**config.mk**
```make
export PLATFORM = ihp-sg13g2
export DESIGN_NAME = song_sequencer_flat
export DESIGN_NICKNAME = d
export VERILOG_FILES = /design/src/rtl/music_pkg.sv /design/src/rtl/song_sequencer_if.sv /design/src/rtl/song_sequencer_beat_timer.sv /design/src/rtl/song_sequencer.sv /design/src/flat_wrapper.sv
export SDC_FILE = /design/constraint.sdc
export NUM_CORES = 1
export LEC_CHECK = 0
export ABC_AREA = 0
export BUFFER_PORTS_ARGS = -buffer_cell sg13g2_buf_4
export CAP_MARGIN = 20
export CORE_ASPECT_RATIO = 2
export CORE_MARGIN = 20
export CORE_UTILIZATION = 60
export DETAILED_ROUTE_END_ITERATION = 12
export PLACE_DENSITY = 0.83
export SYNTH_ARGS = -nofsm -noshare
export SYNTH_HDL_FRONTEND = slang
export SYNTH_HIERARCHICAL = 1
export SYNTH_SLANG_ARGS = --single-unit
```
**constraint.sdc**
```tcl
create_clock -name clk -period 1.9 [get_ports clk]
set_clock_uncertainty 0.2 [all_clocks]
set_input_delay 0 -clock clk [delete_from_list [all_inputs] [get_ports clk]]
set_output_delay 0 -clock clk [all_outputs]
set_load 0.01 [all_outputs]
```
**src/rtl/music_pkg.sv**
```systemverilog
`default_nettype none
// ============================================================================
// Module   : music_pkg
// Brief    : Note dividers, song ROM word layout and sequencer state encoding.
// Revision : 1.0
// ============================================================================
package music_pkg;

    localparam logic [15:0] c_note_c4  = 16'd45977;
    localparam logic [15:0] c_note_d4  = 16'd40955;
    localparam logic [15:0] c_note_e4  = 16'd36474;
    localparam logic [15:0] c_note_f4  = 16'd34383;
    localparam logic [15:0] c_note_g4  = 16'd30612;
    localparam logic [15:0] c_note_a4  = 16'd27272;
    localparam logic [15:0] c_note_as4 = 16'd25751;
    localparam logic [15:0] c_note_c5  = 16'd22944;

    localparam int c_rom_w   = 20;
    localparam int c_dur_msb = 19;
    localparam int c_dur_lsb = 16;
    localparam int c_div_msb = 15;
    localparam int c_div_lsb = 0;

    typedef enum logic [2:0] {
        ST_IDLE  = 3'd0,
        ST_FETCH = 3'd1,
        ST_LATCH = 3'd2,
        ST_PLAY  = 3'd3,
        ST_GAP   = 3'd4,
        ST_DONE  = 3'd5
    } seq_state_t;

endpackage
`default_nettype wire

```
**src/rtl/song_sequencer_if.sv**
```systemverilog
`default_nettype none
// ============================================================================
// Module   : song_sequencer_if
// Brief    : Control, song ROM and tone generator signals of the sequencer.
// Revision : 1.0
// ============================================================================
interface song_sequencer_if #(
    parameter int ADDR_W = 5
);
    logic              start;
    logic              stop;
    logic [ADDR_W-1:0] rom_addr;
    logic [19:0]       rom_data;
    logic [15:0]       tone_div;
    logic              tone_en;
    logic              busy;
    logic              done;

    // master: the sequencer itself; slave: controller, ROM and tone generator
    modport master (
        input  start, stop, rom_data,
        output rom_addr, tone_div, tone_en, busy, done
    );

    modport slave (
        output start, stop, rom_data,
        input  rom_addr, tone_div, tone_en, busy, done
    );
endinterface
`default_nettype wire

```
**src/rtl/song_sequencer_beat_timer.sv**
```systemverilog
`default_nettype none
// ============================================================================
// Module   : beat_timer
// Brief    : Loadable down-counter timing both the sounding and gap intervals.
// Revision : 1.0
// ============================================================================
module beat_timer #(
    parameter int WIDTH = 32
) (
    input  wire logic             clk,
    input  wire logic             rst,
    input  wire logic             load,
    input  wire logic [WIDTH-1:0] load_val,
    input  wire logic             dec,
    output logic                  zero
);

    logic [WIDTH-1:0] r_count;
    logic             r_zero;

    // zero is high in the cycle whose decrement brings the count to 0, so the
    // controller leaves a state of N cycles on exactly its N-th edge
    always_ff @(posedge clk or negedge rst) begin
        if (!rst) begin
            r_count <= '0;
            r_zero  <= 1'b0;
        end else if (load) begin
            r_count <= load_val;
            r_zero  <= (load_val == WIDTH'(1));
        end else if (dec && (r_count != '0)) begin
            r_count <= r_count - WIDTH'(1);
            r_zero  <= (r_count == WIDTH'(2));
        end
    end

    assign zero = r_zero;

endmodule
`default_nettype wire

```
**src/rtl/song_sequencer.sv**
```systemverilog
`default_nettype none
// ============================================================================
// Module   : song_sequencer
// Brief    : Steps song ROM notes, drives tone divider/enable with gaps.
// Revision : 1.0
// ============================================================================
module song_sequencer
    import music_pkg::*;
#(
    parameter int BEAT_CYCLES = 3000000,
    parameter int GAP_CYCLES  = 120000,
    parameter int SONG_LEN    = 26,
    parameter int ADDR_W      = 5
) (
    input  wire logic         clk,
    input  wire logic         rst,
    song_sequencer_if.master  bus
);

    localparam logic [31:0]       c_beat      = 32'(BEAT_CYCLES);
    localparam logic [31:0]       c_gap       = 32'(GAP_CYCLES);
    localparam logic [ADDR_W-1:0] c_last_addr = ADDR_W'(SONG_LEN - 1);

    seq_state_t        r_state, w_state_nxt;
    logic [ADDR_W-1:0] r_rom_addr, w_addr_nxt;
    logic [15:0]       r_tone_div, w_div_nxt;
    logic              r_tone_en, w_en_nxt;
    logic              w_load, w_dec, w_zero;
    logic [31:0]       w_load_val;
    logic [3:0]        w_dur;
    logic [15:0]       w_div;
    logic [31:0]       w_play_len;

    assign w_dur      = bus.rom_data[c_dur_msb:c_dur_lsb];
    assign w_div      = bus.rom_data[c_div_msb:c_div_lsb];
    assign w_play_len = (32'(w_dur) * c_beat) - c_gap;

    always_ff @(posedge clk or negedge rst) begin
        if (!rst) begin
            r_state    <= ST_IDLE;
            r_rom_addr <= '0;
            r_tone_div <= '0;
            r_tone_en  <= 1'b0;
        end else begin
            r_state    <= w_state_nxt;
            r_rom_addr <= w_addr_nxt;
            r_tone_div <= w_div_nxt;
            r_tone_en  <= w_en_nxt;
        end
    end

    always_comb begin
        w_state_nxt = r_state;
        w_addr_nxt  = r_rom_addr;
        w_div_nxt   = r_tone_div;
        w_en_nxt    = r_tone_en;
        w_load      = 1'b0;
        w_load_val  = w_play_len;
        w_dec       = 1'b0;

        case (r_state)
            ST_IDLE: begin
                if (bus.start && !bus.stop) begin
                    w_state_nxt = ST_FETCH;
                    w_addr_nxt  = '0;
                end
            end
            ST_FETCH: w_state_nxt = ST_LATCH;
            ST_LATCH: begin
                if (w_dur == 4'd0) begin
                    w_state_nxt = ST_DONE;
                end else begin
                    w_load      = 1'b1;
                    w_div_nxt   = w_div;
                    w_en_nxt    = (w_div != 16'd0);
                    w_state_nxt = ST_PLAY;
                end
            end
            ST_PLAY: begin
                w_dec = 1'b1;
                if (w_zero) begin
                    w_en_nxt    = 1'b0;
                    w_load      = 1'b1;
                    w_load_val  = c_gap;
                    w_state_nxt = ST_GAP;
                end
            end
            ST_GAP: begin
                w_dec = 1'b1;
                if (w_zero) begin
                    if (r_rom_addr == c_last_addr) begin
                        w_state_nxt = ST_DONE;
                    end else begin
                        w_addr_nxt  = r_rom_addr + ADDR_W'(1);
                        w_state_nxt = ST_FETCH;
                    end
                end
            end
            ST_DONE: begin
                w_addr_nxt  = '0;
                w_state_nxt = ST_IDLE;
            end
            default: w_state_nxt = ST_IDLE;
        endcase

        // an abort overrides whatever the active state decided
        if (bus.stop && (r_state != ST_IDLE)) begin
            w_state_nxt = ST_IDLE;
            w_en_nxt    = 1'b0;
            w_addr_nxt  = '0;
            w_load      = 1'b0;
            w_dec       = 1'b0;
        end
    end

    beat_timer #(
        .WIDTH (32)
    ) u_beat_timer (
        .clk      (clk),
        .rst      (rst),
        .load     (w_load),
        .load_val (w_load_val),
        .dec      (w_dec),
        .zero     (w_zero)
    );

    assign bus.rom_addr = r_rom_addr;
    assign bus.tone_div = r_tone_div;
    assign bus.tone_en  = r_tone_en;
    assign bus.busy     = (r_state != ST_IDLE);
    assign bus.done     = (r_state == ST_DONE);

endmodule
`default_nettype wire
```
**src/flat_wrapper.sv**
```systemverilog
// flat-port wrapper written by rule: the top's interface ports become plain ports
module song_sequencer_flat import music_pkg::*;
#(
    parameter int BEAT_CYCLES = 3000000,
    parameter int GAP_CYCLES  = 120000,
    parameter int SONG_LEN    = 26,
    parameter int ADDR_W      = 5
)
  (clk, rst, bus_start, bus_stop, bus_rom_data, bus_rom_addr, bus_tone_div, bus_tone_en, bus_busy, bus_done);
  song_sequencer_if #(.ADDR_W(ADDR_W)) bus_i ();
  input  wire logic clk;
  input  wire logic rst;
  input wire logic [$bits(bus_i.start)-1:0] bus_start;
  input wire logic [$bits(bus_i.stop)-1:0] bus_stop;
  input wire logic [$bits(bus_i.rom_data)-1:0] bus_rom_data;
  output wire logic [$bits(bus_i.rom_addr)-1:0] bus_rom_addr;
  output wire logic [$bits(bus_i.tone_div)-1:0] bus_tone_div;
  output wire logic [$bits(bus_i.tone_en)-1:0] bus_tone_en;
  output wire logic [$bits(bus_i.busy)-1:0] bus_busy;
  output wire logic [$bits(bus_i.done)-1:0] bus_done;
  assign bus_i.start = bus_start;
  assign bus_i.stop = bus_stop;
  assign bus_i.rom_data = bus_rom_data;
  assign bus_rom_addr = bus_i.rom_addr;
  assign bus_tone_div = bus_i.tone_div;
  assign bus_tone_en = bus_i.tone_en;
  assign bus_busy = bus_i.busy;
  assign bus_done = bus_i.done;
  song_sequencer #(.BEAT_CYCLES(BEAT_CYCLES), .GAP_CYCLES(GAP_CYCLES), .SONG_LEN(SONG_LEN), .ADDR_W(ADDR_W)) u_core (.clk(clk), .rst(rst), .bus(bus_i));
endmodule
```
======== Yosys cells after proc, flatten, opt, wreduce, memory -nomap -nowiden ========
Cells that the tools add are included.
storage, ports and cells
  flip-flop bits (word level) ............. 58
  latch bits .............................. 0
  memory bits (writable) .................. 0
  memory bits (read-only) ................. 0
  bits of input ports ..................... 24
  output and inout port bits .............. 24
  logic and storage cells ................. 69
  memories ................................ 0
operators by class
  $add $sub $neg .......................... 3
  $mul .................................... 1
  div/mod/pow operators ................... 0
  magnitude comparators ................... 0
  eq/ne operators ......................... 13
  shift operators ......................... 0
  multiplexer cells ....................... 28
  bitwise gates (word level) .............. 1
  reductions and logical operators ........ 17
operators with widths
  cell                    number
  $mux 32                 4
  $eq 32x1->1 const B     1
  $eq 32x2->1 const B     1
  $reduce_bool 32->1      1
  $sub 32x1->32 const B   1
  $sub 26x17->27 const B  1
  $mul 4x16->20 const B   1
  $mux 5                  4
  $mux 3                  6
  $reduce_bool 16->1      1
  $pmux 3 s5              1
  $pmux 5 s3              1
  $mux 1                  10
  $eq 3x2->1 const B      2
  $eq 3x3->1 const B      2
  $ne 3x2->1 const B      2
  $ne 3x3->1 const B      2
  $reduce_and 3->1        2
  $reduce_bool 3->1       2
  $add 5x1->5 const B     1
  $eq 5x5->1 const B      1
  $logic_not 4->1         1
  $pmux 1 s2              2
  $reduce_and 4->1        1
  other kinds (10)        12

======== Depth between registers and ports, before layout ========
Gate-level depths: netlist (run 1).
  word-level depth ........................ 7
  mapped depth ............................ 13
  mapped depth without buffers ............ 9

======== Modules after synthesis ========
Netlist (run 1), hierarchy kept.
by module, submodules not included
  module          instances  cells each  area each (um^2)
  beat_timer      1          269         4,005.8
  song_sequencer  1          226         3,318.2

======== Worst setup path before layout (run 1) ========
No wires, ideal clock.
  kind .................................... reg-to-reg
  start point ............................. reg u_core.r_state[2]
  end point ............................... reg u_core.u_beat_timer.r_count[23]
  arrival time ............................ 1.402 ns
  required time ........................... 1.581 ns
  path slack .............................. 0.179 ns
  stages on the path, launching flop included .. 10
  path buffers ............................ 2
  cell sequence ........................... dfrbpq_1 -> buf_8 -> nor2b_2 -> a22oi_1 -> nor2_1 -> buf_4 -> nand4_1 -> nor4_2 -> mux2_1 -> a21o_1
between the ends
  longest elaborated chain between the ends .. 6
  elaborated cells between the ends (all ways) .. 14
ends and longest elaborated chain
  item                                      RTL line                         source
  start: declaration                        song_sequencer.sv:24             seq_state_t r_state, w_state_nxt;
  start signal: assignment                  song_sequencer.sv:45             r_state <= w_state_nxt;
  $eq 3x2->1 or $eq 3x3->1 (tied branches)  song_sequencer.sv:61             case (r_state)
  $reduce_or 2->1 (no line)                 n/a
  $mux 1                                    song_sequencer.sv:61
  $mux 1 *                                  song_sequencer.sv:107            if (bus.stop && (r_state != ST_IDLE)) begin
  net u_core.w_dec                          song_sequencer.sv:28             logic w_load, w_dec, w_zero;
  $logic_and 1x1->1 *                       song_sequencer_beat_timer.sv:30  end else if (dec && (r_count != '0)) begin
  $reduce_bool 2->1 (no line) *             n/a
  end signal: assignment                    song_sequencer_beat_timer.sv:28  r_count <= load_val;
  end signal: assignment                    song_sequencer_beat_timer.sv:31  r_count <= r_count - WIDTH'(1);
  end: declaration                          song_sequencer_beat_timer.sv:18  logic [WIDTH-1:0] r_count;
Mark *: on every way through the listed nets, which the timed path passes. The rest lies on a longest branch.
A chain may end at the register's enable or synchronous reset.

======== Final worst setup path (run 1) ========
  start point ............................. reg u_core.r_state[0]
  end point ............................... reg u_core.u_beat_timer.r_count[3]
Same word-level chain as after synthesis.

==> results.py, run 1 <==
metrics = {
    "setup_path": {
        "max_stage_delay_ps": 220,
        "cp-start-kind": "register",
        "crit_required_ps": 1870,
        "path_delay_family": "simple AND/OR/NAND/NOR gates",
        "path_buf_inv": 1,
        "crit_path_top_delay_cell": "dfrbpq_1",
        "critPathCaptureType": "register",
        "worstSetupPathType": "register to register",
        "cp_data_arrival_time_ps": 1810,
        "path_cells": "nor2b_1, a22oi_1, nor2_2, buf_1, nand2b_1, or2_1, o21ai_1, a21oi_1, mux2_1",
        "critPathMaxFanout": 6,
    },
    "global_route": {
        "grt_first_pass_wirelength_um": 28000,
        "grt_overflow": 0,
        "grt_max_degree": 17,
        "grt_pass1_vias": 3967,
        "antenna_found_initial": 0,
        "grtUsageTotal": 0.109,
    },
    "power": {
        "clockPowerShare": 0.342,
        "p_comb_frac": 0.188,
        "power.total_mw": 5.11,
        "cellPowerDensity_nw_per_um2": 540,
        "power.sequential.fraction": 0.470,
        "irDropWorstVdd_uv": 9790,
        "swShare": 0.232,
        "p_int_mw": 3.93,
        "p_switching_mw": 1.19,
        "power.leakage_nw": 228,
    },
    "synthesis": {
        "avgSynthCellArea_um2": 14.8,
        "syn-cell-area_um2": 7320,
        "synth_cell_type_count": 37,
        "synthCells": 495,
        "yosysTopAreaCell": "dfrbpq_1",
        "ys_top_cells_by_count": "dfrbpq_1, nor2_1, o21ai_1",
        "ys_warn_count": 5,
        "synth.area.top_cells": "dfrbpq_1, mux2_1, o21ai_1",
        "synth_flop_cell": "dfrbpq_1",
        "synth_most_common_cell": "dfrbpq_1",
        "synth_top_area_frac": 0.388,
        "synth_seq_area_share": 0.388,
        "ys_seq_elements": 58,
    },
    "placement": {
        "place_ws_ps": -2.37,
        "routabilityCongestion": 0.553,
        "hpwl_um": 12500,
        "portBuffers": 47,
        "dpl_cell_area_um2": 8200,
    },
    "sta": {
        "hold_viol": 0,
        "min_period_ps": 1840,
        "clock.fmax_mhz": 544,
        "worst_slack_ps": 60.9,
        "tightest_slew_ps": 341,
        "relSlewSlack": 0.864,
        "setup_viol": 0,
        "slew_viol_final": 0,
        "drv_fanout": 1,
        "min_period_over_period": 0.968,
    },
    "floorplanning": {
        "rows": 40,
        "dieArea_um2": 23200,
        "die_w_um": 118,
        "start_util": 0.623,
        "tap_cells": 0,
        "design.core.area_um2": 11800,
        "ioPinCount": 48,
        "dieHeight_um": 196,
    },
    "clock_tree": {
        "cts_sinks": 58,
        "clock_latency_ps": 290,
        "cts-root-buf": "buf_8",
        "cts.path.max_buffers": 2,
        "clk_pin_slew_ps": 30,
        "cts_tree": "built",
        "cts_made_buffers": 17,
        "cts_max_level": 4,
    },
    "layout": {
        "diodes": 0,
        "final_area_um2": 9470,
        "area_growth_pct": 29.3,
        "nNetsFinal": 653,
        "drive_above_1_share": 0.137,
    },
    "routing": {
        "vias_per_cell": 7.11,
        "ant_nets": 0,
        "drt_iter0_markers": 411,
        "firstDrtPassIters": 5,
        "wl_per_cell_um": 29.9,
        "wirelength_um": 18900,
        "drcViolationCount": 0,
        "vias": 4499,
    },
    "status": {
        "violations": "fanout limit",
        "outcome": "complete, but fails checks",
    },
    "run": {
        "drv_cap": 0,
    },
    "min_path": {
        "min_path_type": "primary input to asynchronous set/reset pin",
    },
}
==> cells by family after synthesis <==
| family | share of synthesized area |
|---|---|
| AOI/OAI and AO/OA | 0.138 |
| xor gates and xnor gates | 0.0159 |
| buffers and inverters | 0.0661 |
| DFF | 0.388 |
| muxes | 0.0520 |
| other | 0.000991 |
| and+or+nand+nor | 0.339 |
==> metrics by stage <==
stage | cells | utilization | hold WS (ps) | TNS (ps)
2_1_floorplan | 505 | - | -103 | 0
3_3_place_gp | 581 | 0.698 | 2.75 | 0
3_5_place_dp | 581 | 0.698 | 1.03 | -4.42
4_1_cts | 630 | 0.800 | 68.4 | 0
5_1_grt | 633 | 0.805 | 79.8 | -130
6_report | 633 | 0.805 | 87.9 | 0
==> registers in the layout, indices dropped and copies added, names as in the netlist <==
| signal | cells |
|---|---|
| u_core/bus.rom_addr | 5 |
| u_core/u_beat_timer/zero | 1 |
| u_core/bus.tone_div | 16 |
| u_core/u_beat_timer/r_count | 32 |
| u_core/r_state | 3 |
| u_core/bus.tone_en | 1 |
==> power by group through the flow <==
| stage | clock network [mW] | logic (mW) | registers (mW) |
|---|---|---|---|
| finish | 1.75 | 0.961 | 2.40 |
| global route | 1.81 | 1.04 | 2.43 |
| CTS | 1.75 | 0.931 | 2.38 |
| detailed placement | 0 | 0.889 | 2.39 |
| global placement | 0 | 0.862 | 2.37 |
| floorplan | 0 | 0.520 | 2.34 |
==> final timing paths <==
path / from / to / slack, ps / cells after the start
setup / recovery: u_core/r_state[0]$_DFFE_PN0P_ / u_core/u_beat_timer/r_count[3]$_DFFE_PN0P_ / 60 / 9
hold / removal: rst / u_core/u_beat_timer/r_count[28]$_DFFE_PN0P_ / 90 / 2
setup reg to reg: u_core/r_state[0]$_DFFE_PN0P_ / u_core/u_beat_timer/r_count[3]$_DFFE_PN0P_ / 60 / 9
hold reg to reg: u_core/u_beat_timer/r_count[21]$_DFFE_PN0P_ / u_core/u_beat_timer/r_count[21]$_DFFE_PN0P_ / 120 / 2
max in group asynchronous: rst / u_core/r_state[1]$_DFFE_PN0P_ / 830 / 4
min in group clk: bus_rom_data[3] / u_core/bus.tone_div[3]$_DFFE_PN0P_ / 90 / 3
==> placed cells by master (no fill, tap or decap), types with 2 or more instances in the layout <==
master,n
a21o_1,11
a21oi_1,22
a21oi_2,3
a221oi_1,6
a22oi_1,18
and2_1,8
and3_1,8
buf_1,55
buf_16,16
buf_2,2
buf_4,51
buf_8,4
dfrbpq_1,58
dlygate4sd3_1,25
inv_1,27
mux2_1,21
nand2_1,35
nand2b_1,28
nand3_1,30
nand3b_1,9
nand4_1,10
nor2_1,40
nor2b_1,15
nor3_1,13
nor3_2,3
nor4_1,20
nor4_2,5
o21ai_1,39
or2_1,8
or3_1,7
or4_1,13
tielo,11
xnor2_1,5
xor2_1,3
==> repair_timing <==
| action | 4_1_cts | 5_1_grt |
|---|---|---|
| hold endpoints to repair | 57 | 0 |
| setup buffers | 1 | 3 |
| pin swaps | 1 | 1 |
| gates resized for setup | 0 | 4 |
| setup endpoints to repair | 4 | 25 |
| hold buffers | 25 | 0 |
==> worst reg2reg max path, stage by stage, from the launching register on <==
cell	delay (ps)
dfrbpq_1	220
nor2b_1	210
a22oi_1	110
nor2_2	120
buf_1	170
nand2b_1	140
or2_1	170
o21ai_1	100
a21oi_1	110
mux2_1	150
==> cell type report <==
type / instances / area [um^2]
inverter: 21 / 114
sequential: 58 / 2840
fill: 450 / 2290
clock inverter: 6 / 32.7
tie: 11 / 79.8
timing repair buffer: 136 / 1640
clock buffer: 17 / 749
multi-input combinational: 384 / 4010
==> metal layers <==
layer	global-route usage	up-vias	wire (um)	part of all wire
Metal2	0.328	2068	9920	0.52
Metal1	-	2089	-	-
Metal4	0.0158	4	2610	0.14
Metal5	0	-	8	0.00042
Metal3	0.120	338	6390	0.34
No activity file was read; power rests on OpenSTA's default activity.
==> inputs of run 2 (changes only) <==
--- a/config.mk
+++ b/config.mk
@@ -12,7 +12,7 @@
 export CORE_MARGIN = 20
 export CORE_UTILIZATION = 60
 export DETAILED_ROUTE_END_ITERATION = 12
-export PLACE_DENSITY = 0.83
+export PLACE_DENSITY = 0.81
 export SYNTH_ARGS = -nofsm -noshare
 export SYNTH_HDL_FRONTEND = slang
 export SYNTH_HIERARCHICAL = 1
==> results.py, run 2 (synthesis gave the netlist of run 1 again) <==
metrics = {
    "clock_tree": {
        "cts-root-buf": "buf_8",
        "cts_made_buffers": 17,
        "cts_tree": "built",
        "cts.path.max_buffers": 2,
        "clock_latency_ps": 300,
        "clk_pin_slew_ps": 30,
        "cts_max_level": 4,
        "cts_sinks": 58,
    },
    "sta": {
        "clock.fmax_mhz": 567,
        "min_period_ps": 1760,
        "hold_viol": 0,
        "hold-worst-slack_ps": 69.4,
        "tns_ps": 0,
        "slew_viol_final": 0,
        "setup_viol": 0,
        "rsz0062_at_grt": "no",
        "tightest_slew_ps": 375,
        "drv_fanout": 1,
        "min_period_over_period": 0.928,
        "relSlewSlack": 0.850,
    },
    "power": {
        "cellPowerDensity_nw_per_um2": 544,
        "p_int_mw": 3.93,
        "irDropWorstVdd_uv": 5050,
        "power.sequential.fraction": 0.468,
        "swShare": 0.236,
        "p_comb_frac": 0.190,
        "power.leakage_nw": 229,
        "power.total_mw": 5.14,
        "clockPowerShare": 0.341,
        "p_switching_mw": 1.21,
    },
    "setup_path": {
        "r2r_cells": 9,
        "path_delay_family": "simple AND/OR/NAND/NOR gates",
        "max_stage_delay_ps": 230,
        "crit_path_top_delay_cell": "dfrbpq_1",
        "cp_data_arrival_time_ps": 1740,
        "worstSetupPathType": "register to register",
        "path_cells": "nor2b_1, a22oi_1, nor2_1, nand4_1, buf_1, nor4_2, buf_2, mux2_1, a21o_1",
        "critPathCaptureType": "register",
        "path_buf_inv": 2,
        "critPathMaxFanout": 6,
        "cp-start-kind": "register",
        "crit_required_ps": 1880,
        "crit_cells": 9,
    },
    "layout": {
        "final_cell_mix": "buf_1, dfrbpq_1, buf_4",
        "area_growth_pct": 28.9,
        "post-route-util": 0.803,
        "drive_above_1_share": 0.131,
        "nNetsFinal": 656,
        "regMostFlops": "u_core/u_beat_timer/r_count",
        "final_common_cell": "buf_1",
        "largest_register_ffs": 32,
        "final_area_um2": 9440,
        "diodes": 0,
    },
    "global_route": {
        "grt_pass1_vias": 4055,
        "grt_overflow": 0,
        "grt_first_pass_wirelength_um": 28800,
        "grt_max_degree": 17,
        "grtUsageTotal": 0.114,
        "antenna_found_initial": 0,
    },
    "routing": {
        "vias": 4556,
        "ant_nets": 0,
        "wl_per_cell_um": 29.4,
        "drt_iter0_markers": 457,
        "wirelength_um": 18700,
        "firstDrtPassIters": 4,
        "drcViolationCount": 0,
        "vias_per_cell": 7.16,
    },
    "status": {
        "violations": "fanout limit",
        "outcome": "complete, but fails checks",
    },
    "floorplanning": {
        "start_util": 0.623,
        "die_w_um": 118,
        "rows": 40,
        "ioPinCount": 48,
        "tap_cells": 0,
        "dieHeight_um": 196,
        "design.core.area_um2": 11800,
        "dieArea_um2": 23200,
    },
    "placement": {
        "portBuffers": 47,
        "routabilityCongestion": 0.561,
        "hpwl_um": 12800,
        "dpl_cell_area_um2": 8180,
    },
    "run": {
        "drv_cap": 0,
    },
    "min_path": {
        "min_path_type": "primary input to asynchronous set/reset pin",
    },
}
==> run 2: cell types whose count changed in the layout (fill, tap and decap cells not counted), sizes merged <==
cell         previous run  this run
buf                   128       130
dlygate4sd3            25        26
==> run 2: worst register-to-register path, stage delays in order (launching register included) <==
cell and delay [ps]:
dfrbpq_1 230, nor2b_1 180, a22oi_1 90, nor2_1 130
nand4_1 180, buf_1 120, nor4_2 120, buf_2 130
mux2_1 170, a21o_1 110
==> run 2: metal layers <==
layer	vias up	wire length (um)	global-route usage
Metal1	2095	-	-
Metal2	2145	10400	0.352
Metal3	314	6170	0.123
Metal4	2	2130	0.0112
Metal5	-	20	0
==> run 2: path summary, 6_finish.rpt <==
path,startpoint,to,slack (ps)
max,u_core/r_state[0]$_DFFE_PN0P_,u_core/u_beat_timer/r_count[23]$_DFFE_PN0P_,140
min,rst,u_core/bus.tone_div[9]$_DFFE_PN0P_,70
min reg2reg,u_core/bus.tone_div[3]$_DFFE_PN0P_,u_core/bus.tone_div[3]$_DFFE_PN0P_,130
max in group asynchronous,rst,u_core/u_beat_timer/r_count[20]$_DFFE_PN0P_,850
max reg2reg,u_core/r_state[0]$_DFFE_PN0P_,u_core/u_beat_timer/r_count[23]$_DFFE_PN0P_,140
min in group clk,bus_rom_data[11],u_core/bus.tone_div[11]$_DFFE_PN0P_,90
==> run 2: stage by stage <==
step | std cells | worst slack (ps)
2_1_floorplan | 505 | 179
3_3_place_gp | 582 | 119
3_5_place_dp | 582 | 80.1
4_1_cts | 631 | 52.7
5_1_grt | 636 | 0.586
6_report | 636 | 136
==> run 2: layout make-up <==
cell class                      instances  area [um^2]
Clock buffer                           17          749
Clock inverter                          6         32.7
Fill cell                             444         2320
Inverter                               21          114
Multi-Input combinational cell        384         4000
Sequential cell                        58         2840
Tie cell                               11         79.8
Timing Repair Buffer                  139         1620
==> run 2: what timing repair did <==
item,CTS,global route
setup buffers,0,5
endpoints found under the setup margin,0,16
hold buffers,26,0
endpoints found under the hold margin,54,0
gates resized for setup,0,2
==> run 2: power groups by stage <==
| stage | logic, mW | clock network (mW) | registers [mW] |
|---|---|---|---|
| final | 0.978 | 1.75 | 2.40 |
| after floorplan | 0.520 | 0 | 2.34 |
| after global routing | 1.06 | 1.82 | 2.43 |
| after global placement | 0.868 | 0 | 2.37 |
| after CTS | 0.950 | 1.74 | 2.38 |
| after detailed placement | 0.899 | 0 | 2.39 |
==> inputs of run 3 (changes only) <==
--- a/config.mk
+++ b/config.mk
@@ -8,11 +8,13 @@
 export ABC_AREA = 0
 export BUFFER_PORTS_ARGS = -buffer_cell sg13g2_buf_4
 export CAP_MARGIN = 20
+export CELL_PAD_IN_SITES_DETAIL_PLACEMENT = 1
+export CELL_PAD_IN_SITES_GLOBAL_PLACEMENT = 1
 export CORE_ASPECT_RATIO = 2
 export CORE_MARGIN = 20
-export CORE_UTILIZATION = 60
+export CORE_UTILIZATION = 51
 export DETAILED_ROUTE_END_ITERATION = 12
-export PLACE_DENSITY = 0.81
+export PLACE_DENSITY = 0.86
 export SYNTH_ARGS = -nofsm -noshare
 export SYNTH_HDL_FRONTEND = slang
 export SYNTH_HIERARCHICAL = 1
==> constraint.sdc (replaced) <==
create_clock -name clk -period 2.1 [get_ports clk]
set_clock_uncertainty 0.2 [all_clocks]
set_input_delay 0 -clock clk [delete_from_list [all_inputs] [get_ports clk]]
set_output_delay 0 -clock clk [all_outputs]
set_load 0.01 [all_outputs]
==> results.py, run 3 (synthesis gave the netlist of run 1 again) <==
metrics = {
    "status": {
        "outcome": "complete, but fails checks",
        "violations": "fanout limit",
    },
    "clock_tree": {
        "clk_pin_slew_ps": 30,
        "cts_setup_buffers": 0,
        "cts_sinks": 58,
        "cts_tree": "built",
        "cts_made_buffers": 17,
        "cts.path.max_buffers": 2,
        "cts-root-buf": "buf_8",
        "clock_latency_ps": 300,
        "cts_max_level": 4,
    },
    "power": {
        "power.leakage_nw": 296,
        "cellPowerDensity_nw_per_um2": 500,
        "irDropWorstVdd_uv": 4360,
    },
    "global_route": {
        "grt_pass1_vias": 4208,
        "antenna_found_initial": 0,
        "grtUsageTotal": 0.114,
        "grt_overflow": 0,
        "grt_first_pass_wirelength_um": 32400,
        "grt_max_degree": 17,
    },
    "floorplanning": {
        "dieHeight_um": 209,
        "dieArea_um2": 26100,
        "start_util": 0.521,
        "tap_cells": 0,
        "ioPinCount": 48,
        "rows": 44,
        "design.core.area_um2": 14100,
        "die_w_um": 125,
    },
    "run": {
        "drv_cap": 0,
    },
    "layout": {
        "final_area_um2": 9360,
        "largest_register_ffs": 32,
        "final_common_cell": "dfrbpq_1",
        "final_cell_mix": "dfrbpq_1, buf_4, buf_1",
        "post-route-util": 0.666,
        "diodes": 0,
        "area_growth_pct": 27.8,
        "nNetsFinal": 644,
        "drive_above_1_share": 0.133,
        "regMostFlops": "u_core/u_beat_timer/r_count",
    },
    "min_path": {
        "whs_endpoint": "u_core/bus.tone_div[10]$_DFFE_PN0P_",
        "min_path_type": "primary input to register",
        "hold_depth": 3,
        "min_from": "bus_rom_data[10]",
    },
    "setup_path": {
        "reg2reg_to": "u_core/u_beat_timer/r_count[0]$_DFFE_PN0P_",
        "critPathCaptureType": "register",
        "cp_data_arrival_time_ps": 1930,
        "crit-reg2reg-launch": "u_core/u_beat_timer/r_count[28]$_DFFE_PN0P_",
        "worstSetupPathType": "register to register",
        "crit_start": "u_core/u_beat_timer/r_count[28]$_DFFE_PN0P_",
        "r2r_cells": 5,
        "r2r_setup_slack_ps": 140,
        "critPathMaxFanout": 5,
        "cp-start-kind": "register",
        "crit_required_ps": 2070,
    },
    "sta": {
        "min_period_over_period": 0.934,
        "setup_viol": 0,
        "clock.fmax_mhz": 510,
        "drv_fanout": 1,
        "hold_viol": 0,
        "min_period_ps": 1960,
        "hold-worst-slack_ps": 97.8,
        "worst_slack_ps": 138,
        "tns_ps": 0,
        "tightest_slew_ps": 396,
        "rsz0062_at_grt": "no",
        "slew_viol_final": 0,
        "relSlewSlack": 0.842,
    },
    "routing": {
        "vias_per_cell": 7.22,
        "vias": 4506,
        "firstDrtPassIters": 5,
        "drt_iter0_markers": 455,
        "drcViolationCount": 0,
        "ant_nets": 0,
        "wl_per_cell_um": 34.4,
        "wirelength_um": 21500,
    },
    "placement": {
        "dpl_cell_area_um2": 8140,
        "portBuffers": 47,
        "place_ws_ps": 173,
        "routabilityCongestion": 0.579,
        "hpwl_um": 14400,
    },
}
[run 3: worst max path at each step]
stage	to	slack, ps	cells after the start
floorplan	u_core/u_beat_timer/r_count[23]$_DFFE_PN0P_	380	9
global placement	u_core/u_beat_timer/zero$_DFFE_PN0P_	270	10
detailed placement	u_core/u_beat_timer/r_count[9]$_DFFE_PN0P_	170	9
CTS	u_core/u_beat_timer/r_count[17]$_DFFE_PN0P_	130	9
global route	u_core/u_beat_timer/r_count[0]$_DFFE_PN0P_	6	5
finish	u_core/u_beat_timer/r_count[0]$_DFFE_PN0P_	140	5
[run 3: timing repair]
item	4_1_cts	5_1_grt
resized for setup	0	2
endpoints found under the setup margin	0	8
hold buffers	26	0
endpoints found under the hold margin	59	0
[run 3: power by group]
part | internal, mW | switching (mW) | total (mW)
Sequential | 1.94 | 0.241 | 2.18
Clock | 1.15 | 0.440 | 1.59
Combinational | 0.465 | 0.448 | 0.913
Total | 3.55 | 1.13 | 4.68
[run 3: critical path: stages (launching register included)]
cell,delay (ps)
dfrbpq_1,220
nor4_1,380
nand4_1,390
nor4_1,380
o21ai_1,140
mux2_1,130
[run 3: area by class of cell]
type                       count  area, um^2
multi-input combinational    384        4000
fill                         915        4690
inverter                      21         114
timing repair buffer         127        1540
tie                           11        79.8
clock inverter                 6        32.7
sequential                    58        2840
clock buffer                  17         749
[run 3: stage by stage]
stage                     std cells  total power [mW]
after global placement          575              2.94
final                           624              4.68
after global routing            624              4.85
after CTS                       624              4.62
after detailed placement        575              2.99
after floorplan                 505              2.59
[run 3: layer usage]
layer   global-route usage  wire length, um
Metal4              0.0119             2030
Metal5                   0               13
Metal2               0.359            12600
Metal3               0.117             6850
